--- config.mk ---
export PLATFORM = ihp-sg13g2
export DESIGN_NAME = gps_sample_packer
export DESIGN_NICKNAME = d
export VERILOG_FILES = /design/src/rtl/gps_sample_packer.sv
export SDC_FILE = /design/constraint.sdc
export NUM_CORES = 1
export LEC_CHECK = 0
export BUFFER_PORTS_ARGS = -buffer_cell sg13g2_buf_4
export CORE_MARGIN = 18
export CORE_UTILIZATION = 25
export CTS_CLUSTER_DIAMETER = 100
export DETAILED_ROUTE_END_ITERATION = 8
export GPL_TIMING_DRIVEN = 0
export PLACE_DENSITY = 0.48
export SYNTH_ARGS = -nofsm -noshare
export SYNTH_HDL_FRONTEND = slang
export SYNTH_SLANG_ARGS = --single-unit
--- constraint.sdc ---
create_clock -name MCU_CLK_25_000 -period 3.35 [get_ports MCU_CLK_25_000]
set_input_delay 0.67 -clock MCU_CLK_25_000 [delete_from_list [all_inputs] [get_ports MCU_CLK_25_000]]
set_output_delay 0.67 -clock MCU_CLK_25_000 [all_outputs]
set_load 0.01 [all_outputs]
--- src/rtl/gps_sample_packer.sv ---
// Packs I/Q sample nibbles into bytes and queues them in a first-word-fall-through byte FIFO.
// Build macro GPS_PACKER_TESTPAT_EN adds a TEST_MODE input that packs a 4-bit counter instead.
module gps_sample_packer #(
    parameter int unsigned FIFO_DEPTH = 8
) (
    input  logic                        MCU_CLK_25_000,
    input  logic                        RESET,
    input  logic                        GPS_I0,
    input  logic                        GPS_I1,
    input  logic                        GPS_Q0,
    input  logic                        GPS_Q1,
    input  logic                        DATAREADY,
    input  logic                        CLEAR_OVF,
`ifdef GPS_PACKER_TESTPAT_EN
    input  logic                        TEST_MODE,
`endif
    input  logic                        BYTE_READY,
    output logic [7:0]                  BYTE_OUT,
    output logic                        BYTE_VALID,
    output logic [$clog2(FIFO_DEPTH):0] FIFO_LEVEL,
    output logic                        OVERFLOW
);
    localparam int unsigned AW        = $clog2(FIFO_DEPTH);
    localparam logic [AW:0] PtrOne    = (AW + 1)'(1);
    localparam logic [AW:0] LevelFull = (AW + 1)'(FIFO_DEPTH);

    typedef enum logic {EmptyHalf, HaveHigh} state_e;

    state_e      state_q, state_d;
    logic [3:0]  held_q, held_d;
    logic [AW:0] wr_ptr_q, wr_ptr_d;
    logic [AW:0] rd_ptr_q, rd_ptr_d;
    logic        ovf_q, ovf_d;
    logic [7:0]  mem_q [FIFO_DEPTH];

    logic [3:0]  nibble;
    logic [7:0]  wr_byte;
    logic [AW:0] level;
    logic        wr_req, pop, full, accept, drop;

`ifdef GPS_PACKER_TESTPAT_EN
    logic [3:0] tcnt_q, tcnt_d;

    always_comb begin
        nibble = TEST_MODE ? tcnt_q : {GPS_I1, GPS_I0, GPS_Q1, GPS_Q0};
        tcnt_d = DATAREADY ? tcnt_q + 4'd1 : tcnt_q;
    end
`else
    assign nibble = {GPS_I1, GPS_I0, GPS_Q1, GPS_Q0};
`endif

    always_comb begin
        level   = wr_ptr_q - rd_ptr_q;
        full    = (level == LevelFull);
        pop     = (level != '0) && BYTE_READY;
        wr_req  = DATAREADY && (state_q == HaveHigh);
        wr_byte = {held_q, nibble};
        // A pop in the same cycle frees the slot the write lands in.
        accept  = wr_req && (!full || pop);
        drop    = wr_req && full && !pop;

        state_d = state_q;
        held_d  = held_q;
        if (DATAREADY) begin
            if (state_q == EmptyHalf) begin
                held_d  = nibble;
                state_d = HaveHigh;
            end else begin
                state_d = EmptyHalf;
            end
        end

        wr_ptr_d = accept ? wr_ptr_q + PtrOne : wr_ptr_q;
        rd_ptr_d = pop    ? rd_ptr_q + PtrOne : rd_ptr_q;

        if (drop) begin
            ovf_d = 1'b1;
        end else if (CLEAR_OVF) begin
            ovf_d = 1'b0;
        end else begin
            ovf_d = ovf_q;
        end
    end

    always_ff @(posedge MCU_CLK_25_000) begin
        if (RESET) begin
            state_q  <= EmptyHalf;
            held_q   <= 4'h0;
            wr_ptr_q <= '0;
            rd_ptr_q <= '0;
            ovf_q    <= 1'b0;
`ifdef GPS_PACKER_TESTPAT_EN
            tcnt_q   <= 4'h0;
`endif
        end else begin
            state_q  <= state_d;
            held_q   <= held_d;
            wr_ptr_q <= wr_ptr_d;
            rd_ptr_q <= rd_ptr_d;
            ovf_q    <= ovf_d;
`ifdef GPS_PACKER_TESTPAT_EN
            tcnt_q   <= tcnt_d;
`endif
        end
    end

    // Storage needs no reset: pointers alone define which entries are live.
    always_ff @(posedge MCU_CLK_25_000) begin
        if (accept) begin
            mem_q[wr_ptr_q[AW-1:0]] <= wr_byte;
        end
    end

    assign BYTE_OUT   = mem_q[rd_ptr_q[AW-1:0]];
    assign BYTE_VALID = (level != '0);
    assign FIFO_LEVEL = level;
    assign OVERFLOW   = ovf_q;

endmodule
-- After elaboration in Yosys (flattened, before gate mapping)
Memory sizes are Yosys's and may differ from the RTL's. A register that Yosys moved wholly into a read port is not among the register bits.
Index checks and enable logic that the tools add are counted.
- bits of input ports: 9
- bits in latches: 0
- bits in read-only memories: 0
- memories: 1
- register bits after elaboration: 14
- RAM bits: 64
- memories (memory ; depth ; bits a word ; rd ports ; clocked after memory_dff ; write ports ; RTL line ; source):
    mem_q ; 8 ; 8 ; 1 ; 1 ; 1 ; 34 ; logic [7:0] mem_q [FIFO_DEPTH];
- bitwise gates (word level): 1
- reduce and logical (&&, ||, !) cells: 11
- $lt $le $gt $ge: 0
- divide/modulo/power cells: 0
- equality and inequality tests: 1
- muxes and demuxes: 7
- add/subtract/negate cells: 3
- multiply operators: 0
- shifts and indexed selects: 0
- operator list (kind ; number):
    $add 4x1->4 const B ; 2
    $mux 3 ; 2
    $logic_and 1x1->1 ; 5
    $mux 1 ; 5
    $eq 4x4->1 const B ; 1
    $reduce_bool 4->1 ; 1
    $sub 4x4->4 ; 1
    $logic_not 1->1 ; 2
    $reduce_and 2->1 ; 1
    $reduce_bool 2->1 ; 1
    $logic_or 1x1->1 ; 1
    $not 1->1 ; 1

-- Logic depth before layout (Yosys ltp)
Gate-level depths: netlist of the first run.
- depth after elaboration: 7
- mapped depth: 7
- gate-level depth less buffers: 5

-- Worst setup path after synthesis of the first run
Ideal clock, no wire load.
- path type: reg2out
- start: reg with a tool-made name
- end: out BYTE_OUT[0]
- setup slack: 1611 ps
- path buffers: 2
- arrival: 1069 ps
- data required time: 2680 ps
- cell stages (with the launch flop): 5
- path through: dfrbpq_1 > buf_1 > buf_2 > mux4_1 > mux2_1
- RTL lines (what ; RTL line ; source):
    to (decl) ; 18 ; output logic [7:0] BYTE_OUT,

==> impl_results.md, run 1 <==
- Initial Util: 0.254
- Register area share after synthesis: 0.559
- Worst hold path class: flop to flop
- Status: complete, but fails checks
- Worst VDD drop: 0.00455 V
- Slew Viols, Final: 0
- Final Skew: 0.00987 ns
- CTS buffer count: 17
- Pre-antenna DRT Iters: 4
- Nets@finish: 432
- Period utilization: 0.784
- Synthesized area: 7100 um^2
- Routed wl Metal4: 136 um
- Final Power: 2.89 mW
- Post-route cell area: 8890 um^2
- Slew HR: 0.815
- Sequential Power Share: 0.493
- Yosys warnings: 1
- Clk buf depth: 2
- Worst-skew pair later-pin latency: 0.30 ns
- WS Path Type: flop to primary output
- Worst Path Required: 2.68 ns
- DR vias: 2460
- Die ar.: 41800 um^2
- Chip height: 205 um
- Leak pwr: 1250 nW
- Final setup fails: 0
- DRT iter0 DRCs: 113
- Failing checks: max-fanout violations
- Crit path max fanout: 8
- Die W: 205 um
- Clk pwr share: 0.365
- Post-synth cell types: 26
- Fmax: 0.381 GHz
- Vias in the first global route: 2686
- Psw: 539 uW
- WP data arrival: 1.96 ns
- Clock-pin slew on the worst setup and hold paths: 0.03 ns
- Root Buffer: buf_8
- Metal3 wire len: 6.05 mm
- Post-CTS setup buffer count: 0
- Post-layout util: 0.318
- Number of synthesized register bits: 81
- Share of layout cells above drive strength 1: 0.110
- Setup tns final: 0 ns
- Fill count: 1783
- Largest net degree at the start of global routing: 17
- Worst slew pin tran: 0.464 ns
- Cell Rows: 44
- Per-cell routed wire length: 29.0 um
- Syn avg cell area: 24.5 um^2
- Hold_buf cts: 0
- IO Pins: 23
- Pins over their fanout limit: 1
- CTS tree: done
- Pint: 2.35 mW
- CP Launch Type: flop
- Detailed-route vias per instance: 5.64
- Post-cts resize count: 0
- Crit path time final: 2.63 ns
- Power Dens Cells: 325 nW/um^2
- Antenna cells: 0
- Fin. Hold Viols: 0
- Gp weighted congestion: 0.470
- Non-Filler Instances: 436
- Endpoint class of the critical path: primary output
- Core area: 27900 um^2
- Switching Share: 0.186
- Max cap viols: 0
- # clock sinks: 81
- First-pass GRT wire length: 19.7 mm
- P&R area growth vs syn: 25.2%
- Cell total after placement: 404
- RSZ-0062 raised after global routing: no
- # DRC: 0
- Routed Antenna Nets: 0
- Wire length on Metal2: 6.47 mm
- GRT Residual Overflow: 0
- DRT Wirelength: 12.7 mm
- Gr usage total: 0.0437
- Placed standard-cell area: 8060 um^2
- Tapcells inserted: 0
- Post-Synthesis Cells: 290
- CTS H-tree depth: 4
- Initial antenna violation count: 0
- DP HPWL: 9.10 mm
- Count of input and output buffers: 18
- Comb pwr share: 0.142
[cell usage after synthesis]
cell,n,area share
a21oi_1,14,0.018
a21oi_2,6,0.012
and2_1,1,0.0013
and3_1,1,0.0018
and4_1,1,0.0020
buf_1,15,0.015
buf_2,4,0.0051
buf_4,1,0.0020
buf_8,1,0.0033
dfrbpq_1,81,0.56
inv_1,2,0.0015
mux2_1,81,0.21
mux4_1,16,0.086
nand2_1,18,0.018
nand2b_1,6,0.0077
nand2b_2,1,0.0020
nand3_1,4,0.0051
nand3b_1,2,0.0036
nand4_1,2,0.0031
nor2_1,9,0.0092
nor2b_1,10,0.013
nor3_1,2,0.0026
o21ai_1,3,0.0038
tiehi,1,0.0010
xnor2_1,6,0.012
xor2_1,2,0.0041
[logic make-up (layout without fill, tap and decap cells)]
logic type	after synthesis	in the layout	share of synthesized area
muxes	97	97	0.293
buffers and inverters	23	89	0.0273
and+or+nand+nor	57	57	0.0695
xor gates and xnor gates	8	8	0.0164
other	1	81	0.00102
AOI/OAI and AO/OA	23	23	0.0340
DFF	81	81	0.559
[layer usage]
layer / GRT usage / vias up / part of all wire
Metal2: 0.103 / 1095 / 0.51
Metal4: 0 / 0 / 0.011
Metal3: 0.0745 / 39 / 0.48
Metal1: - / 1326 / -
Metal5: 0 / - / 0
[per-stage QoR]
step	setup WS, ns	hold WS (ns)
6_report	0.722	0.312
2_1_floorplan	1.61	0.299
3_5_place_dp	0.964	0.309
3_3_place_gp	1.26	0.307
5_1_grt	0.561	0.327
4_1_cts	0.643	0.319
[cell type report]
cell class	count	area, um^2	share of cell area
flip-flops and latches	81	3970	0.446
multi-input cells	185	2930	0.330
clock buffers	17	749	0.0843
tie cells	81	588	0.0661
repair buffers	34	377	0.0425
plain buffers	21	183	0.0206
clock inverters	15	81.6	0.00919
inverters	2	10.9	0.00122
[worst max-delay path, cell delays in order, from the launching register on]
cell and delay, ns:
dfrbpq_1 0.17, buf_1 0.31, buf_2 0.22, buf_1 0.39
mux4_1 0.34, mux2_1 0.14, buf_4 0.09
[layout by cell type (no fill, tap or decap)]
master and count:
nand2b_1 6, nand4_1 2, nand3b_1 2, and4_1 1, tiehi 81, a21oi_2 6
dfrbpq_1 81, buf_1 31, xnor2_1 6, and3_1 1, o21ai_1 3, nand2b_2 1
inv_1 17, mux2_1 81, xor2_1 2, buf_8 2, buf_16 16, nor3_1 2
mux4_1 16, nand3_1 4, a21oi_1 14, buf_4 19, buf_2 4, nor2_1 9
and2_1 1, nand2_1 18, nor2b_1 10
[final timing paths]
path / from / to / slack (ns) / cells after the start
setup / recovery: flop / BYTE_OUT[5] / 0.72 / 6
hold / removal: OVERFLOW / OVERFLOW / 0.31 / 2
setup reg to reg: rd_ptr_q[0] / mem_q[2][3] / 1.50 / 7
hold reg to reg: OVERFLOW / OVERFLOW / 0.31 / 2
[power by group through the flow]
stage	sequential [mW]	combinational, mW	clock [mW]
after detailed placement	1.44	0.418	0
after global routing	1.43	0.451	1.12
after CTS	1.42	0.420	1.08
final	1.42	0.410	1.06
after global placement	1.44	0.406	0
after floorplan	1.43	0.261	0
[registers in the layout, indices dropped and copies added (netlist names), named ones only]
register  count
state_q       1
OVERFLOW      1
rd_ptr_q      4
wr_ptr_q      4
mem_q        64
held_q        4
Note: power is estimated with default switching activity, not from simulation.
==> run 2, diff against run 1 <==
--- a/config.mk
+++ b/config.mk
@@ -5,13 +5,14 @@
 export SDC_FILE = /design/constraint.sdc
 export NUM_CORES = 1
 export LEC_CHECK = 0
+export ABC_AREA = 1
 export BUFFER_PORTS_ARGS = -buffer_cell sg13g2_buf_4
 export CORE_MARGIN = 18
 export CORE_UTILIZATION = 25
 export CTS_CLUSTER_DIAMETER = 100
 export DETAILED_ROUTE_END_ITERATION = 8
 export GPL_TIMING_DRIVEN = 0
-export PLACE_DENSITY = 0.48
+export PLACE_DENSITY = 0.49
 export SYNTH_ARGS = -nofsm -noshare
 export SYNTH_HDL_FRONTEND = slang
 export SYNTH_SLANG_ARGS = --single-unit
==> constraint.sdc (replaced) <==
create_clock -name MCU_CLK_25_000 -period 2.2 [get_ports MCU_CLK_25_000]
set_input_delay 0.44 -clock MCU_CLK_25_000 [delete_from_list [all_inputs] [get_ports MCU_CLK_25_000]]
set_output_delay 0.44 -clock MCU_CLK_25_000 [all_outputs]
set_load 0.01 [all_outputs]
==> run 2 against run 1 <==
  * The run still ends with max-fanout violations unresolved
  * Cell count increased by 42%
  * Critical path depth rose by 3
  * Setup slack got worse by 0.57 ns
  * Via count grew 39%
  * Non-clock buffer count grew 19
  * First-iteration DRC count increased by 93%
  * Synthesized cell count rose by 58%
  * Sequential share of layout area fell by 1.3 points
  * Clock skew fell by 0.0066 ns
  * Sequential power is 55% higher
  * Final area is 3.1% higher
  * Largest cell class unchanged
==> impl_results.md, run 2 <==
- DRT Wirelength: 15.6 mm
- Die ar.: 42500 um^2
- Synthesized area: 7250 um^2
- Share of layout cells above drive strength 1: 0.117
- Status: complete, but fails checks
- Worst hold path class: input pin to flop
- Multi-input gate area: 2780 um^2
- Root Buffer: buf_8
- Top-count cell post-synth: o21ai_1
- Pins over their fanout limit: 1
- Most common cell after layout, fill and taps aside: o21ai_1
- Post-synth top area share: 0.548
- Leak pwr: 1230 nW
- Largest cells by area after synthesis: dfrbpq_1 55%, o21ai_1 13%, nand2_1 8.9%
- Fill count: 1908
- Vias in the first global route: 3580
- Yosys warnings: 1
- Worst-skew pair later-pin latency: 0.30 ns
- Gp weighted congestion: 0.487
- Highest Signal Layer: Metal4
- # DRC: 0
- Pint: 3.49 mW
- Number of synthesized register bits: 81
- Chip height: 206 um
- WP data arrival: 1.61 ns
- Antenna cells: 0
- Crit path max fanout: 8
- Routed Antenna Nets: 0
- Largest register FFs: 64
- GRT Residual Overflow: 0
- Post-layout util: 0.324
- Psw: 854 uW
- Final Power: 4.34 mW
- Initial antenna violation count: 0
- Initial Util: 0.256
- Endpoint class of the critical path: primary output
- Setup tns final: 0 ns
- DP HPWL: 11.9 mm
- Period utilization: 0.932
- Nets@finish: 614
- IO Pins: 23
- Crit path time final: 2.05 ns
- CP Launch Type: flop
- Slew Viols, Final: 0
- Wire length on Metal2: 8.07 mm
- Commonest non-fill, non-tap cells in the layout: 102 x o21ai_1, 89 x nand2_1, 81 x tiehi, 80 x dfrbpq_1, 52 x inv_1
- Final Skew: 0.00329 ns
- Max cap viols: 0
- Die W: 206 um
- Cell Rows: 44
- Clk buf depth: 2
- Final setup fails: 0
- Clock-pin slew on the worst setup and hold paths: 0.03 ns
- Metal3 wire len: 7.28 mm
- Switching Share: 0.197
- Per-cell routed wire length: 25.2 um
- Worst Path Required: 1.76 ns
- Failing checks: max-fanout violations
- Place WS: 0.128 ns
- CTS tree: done
- Fin. Hold Viols: 0
- Flip-flop and latch area: 3970 um^2
- Comb pwr share: 0.121
- Final WS setup: 0.150 ns
- Hold_buf cts: 0
- Worst slew pin tran: 0.374 ns
- Count of input and output buffers: 21
- Power Dens Cells: 474 nW/um^2
- Fmax: 0.488 GHz
- Area leader, netlist: dfrbpq_1
- First-pass GRT wire length: 24.0 mm
- Syn avg cell area: 15.8 um^2
- DR vias: 3419
- Worst VDD drop: 0.0189 V
- CTS buffer count: 17
- Largest net degree at the start of global routing: 17
- Tapcells inserted: 0
- WS Path Type: flop to primary output
- Core area: 28300 um^2
- Post-synth cell types: 27
- P&R area growth vs syn: 26.5%
- Register area share after synthesis: 0.548
- Dominant synthesized flop cell: dfrbpq_1
- Routed wl Metal4: 220 um
- # clock sinks: 81
- Detailed-route vias per instance: 5.53
- Slew HR: 0.851
- Sequential Power Share: 0.505
- DRT iter0 DRCs: 218
- CTS H-tree depth: 4
- Commonest cells post-synth: 102 x o21ai_1, 89 x nand2_1, 81 x dfrbpq_1
- Pre-antenna DRT Iters: 4
- Final hold slack: 0.269 ns
- Clk pwr share: 0.374
- Gr usage total: 0.0519
- Post-Synthesis Cells: 459
==> run 2: worst max-delay path, stage by stage (launching register included) <==
cell and delay, ns:
dfrbpq_2 0.25, inv_1 0.07, buf_1 0.10, buf_2 0.13, buf_1 0.10, buf_2 0.13, o21ai_1 0.18, o21ai_1 0.12
mux2_1 0.15, buf_4 0.08
==> run 2: final timing paths <==
| kind | from | end | slack (ns) | depth (start not counted) |
|---|---|---|---|---|
| max | flop | BYTE_OUT[1] | 0.15 | 9 |
| max reg2reg | wr_ptr_q[1] | mem_q[0][4] | 0.26 | 14 |
| min reg2reg | mem_q[1][0] | mem_q[1][0] | 0.29 | 2 |
| min | RESET | rd_ptr_q[3] | 0.27 | 2 |
==> run 2: per-stage QoR <==
stage / cells / area [um^2]
global route: 618 / 9170
finish: 618 / 9170
CTS: 614 / 9130
detailed placement: 583 / 8300
floorplan: 539 / 7830
global placement: 560 / 8130
==> run 2: repair_timing <==
item	4_1_cts	5_1_grt
pin swaps	0	3
gates resized for setup	2	4
setup buffers	0	4
setup endpoints to repair	8	8
==> run 2: per-layer routing <==
metal,up-vias,track usage
Metal5,-,0
Metal4,0,0
Metal3,42,0.0898
Metal2,1565,0.121
Metal1,1812,-
==> run 2: final cells by class <==
class | count | area share
flip-flops and latches | 81 | 0.433
clock inverters | 15 | 0.00891
plain buffers | 26 | 0.0279
tie cells | 81 | 0.0641
repair buffers | 48 | 0.0558
multi-input cells | 310 | 0.304
clock buffers | 17 | 0.0817
inverters | 40 | 0.0247
==> run 2: kinds of logic after synthesis <==
kind of cell           Yosys count  share of synthesized area
multiplexers                     8                     0.0200
buffers and inverters           67                     0.0674
flip-flops                      81                      0.548
AO/OA/AOI/OAI                  128                      0.161
other                            1                    0.00100
XOR/XNOR                         6                     0.0120
AND/OR/NAND/NOR                168                      0.191
==> run 2: power groups by stage <==
stage | Combinational (mW) | Sequential, mW | Clock, mW
floorplan | 0.312 | 2.20 | 0
global placement | 0.513 | 2.21 | 0
detailed placement | 0.528 | 2.21 | 0
CTS | 0.530 | 2.20 | 1.65
global route | 0.588 | 2.20 | 1.71
finish | 0.525 | 2.20 | 1.62
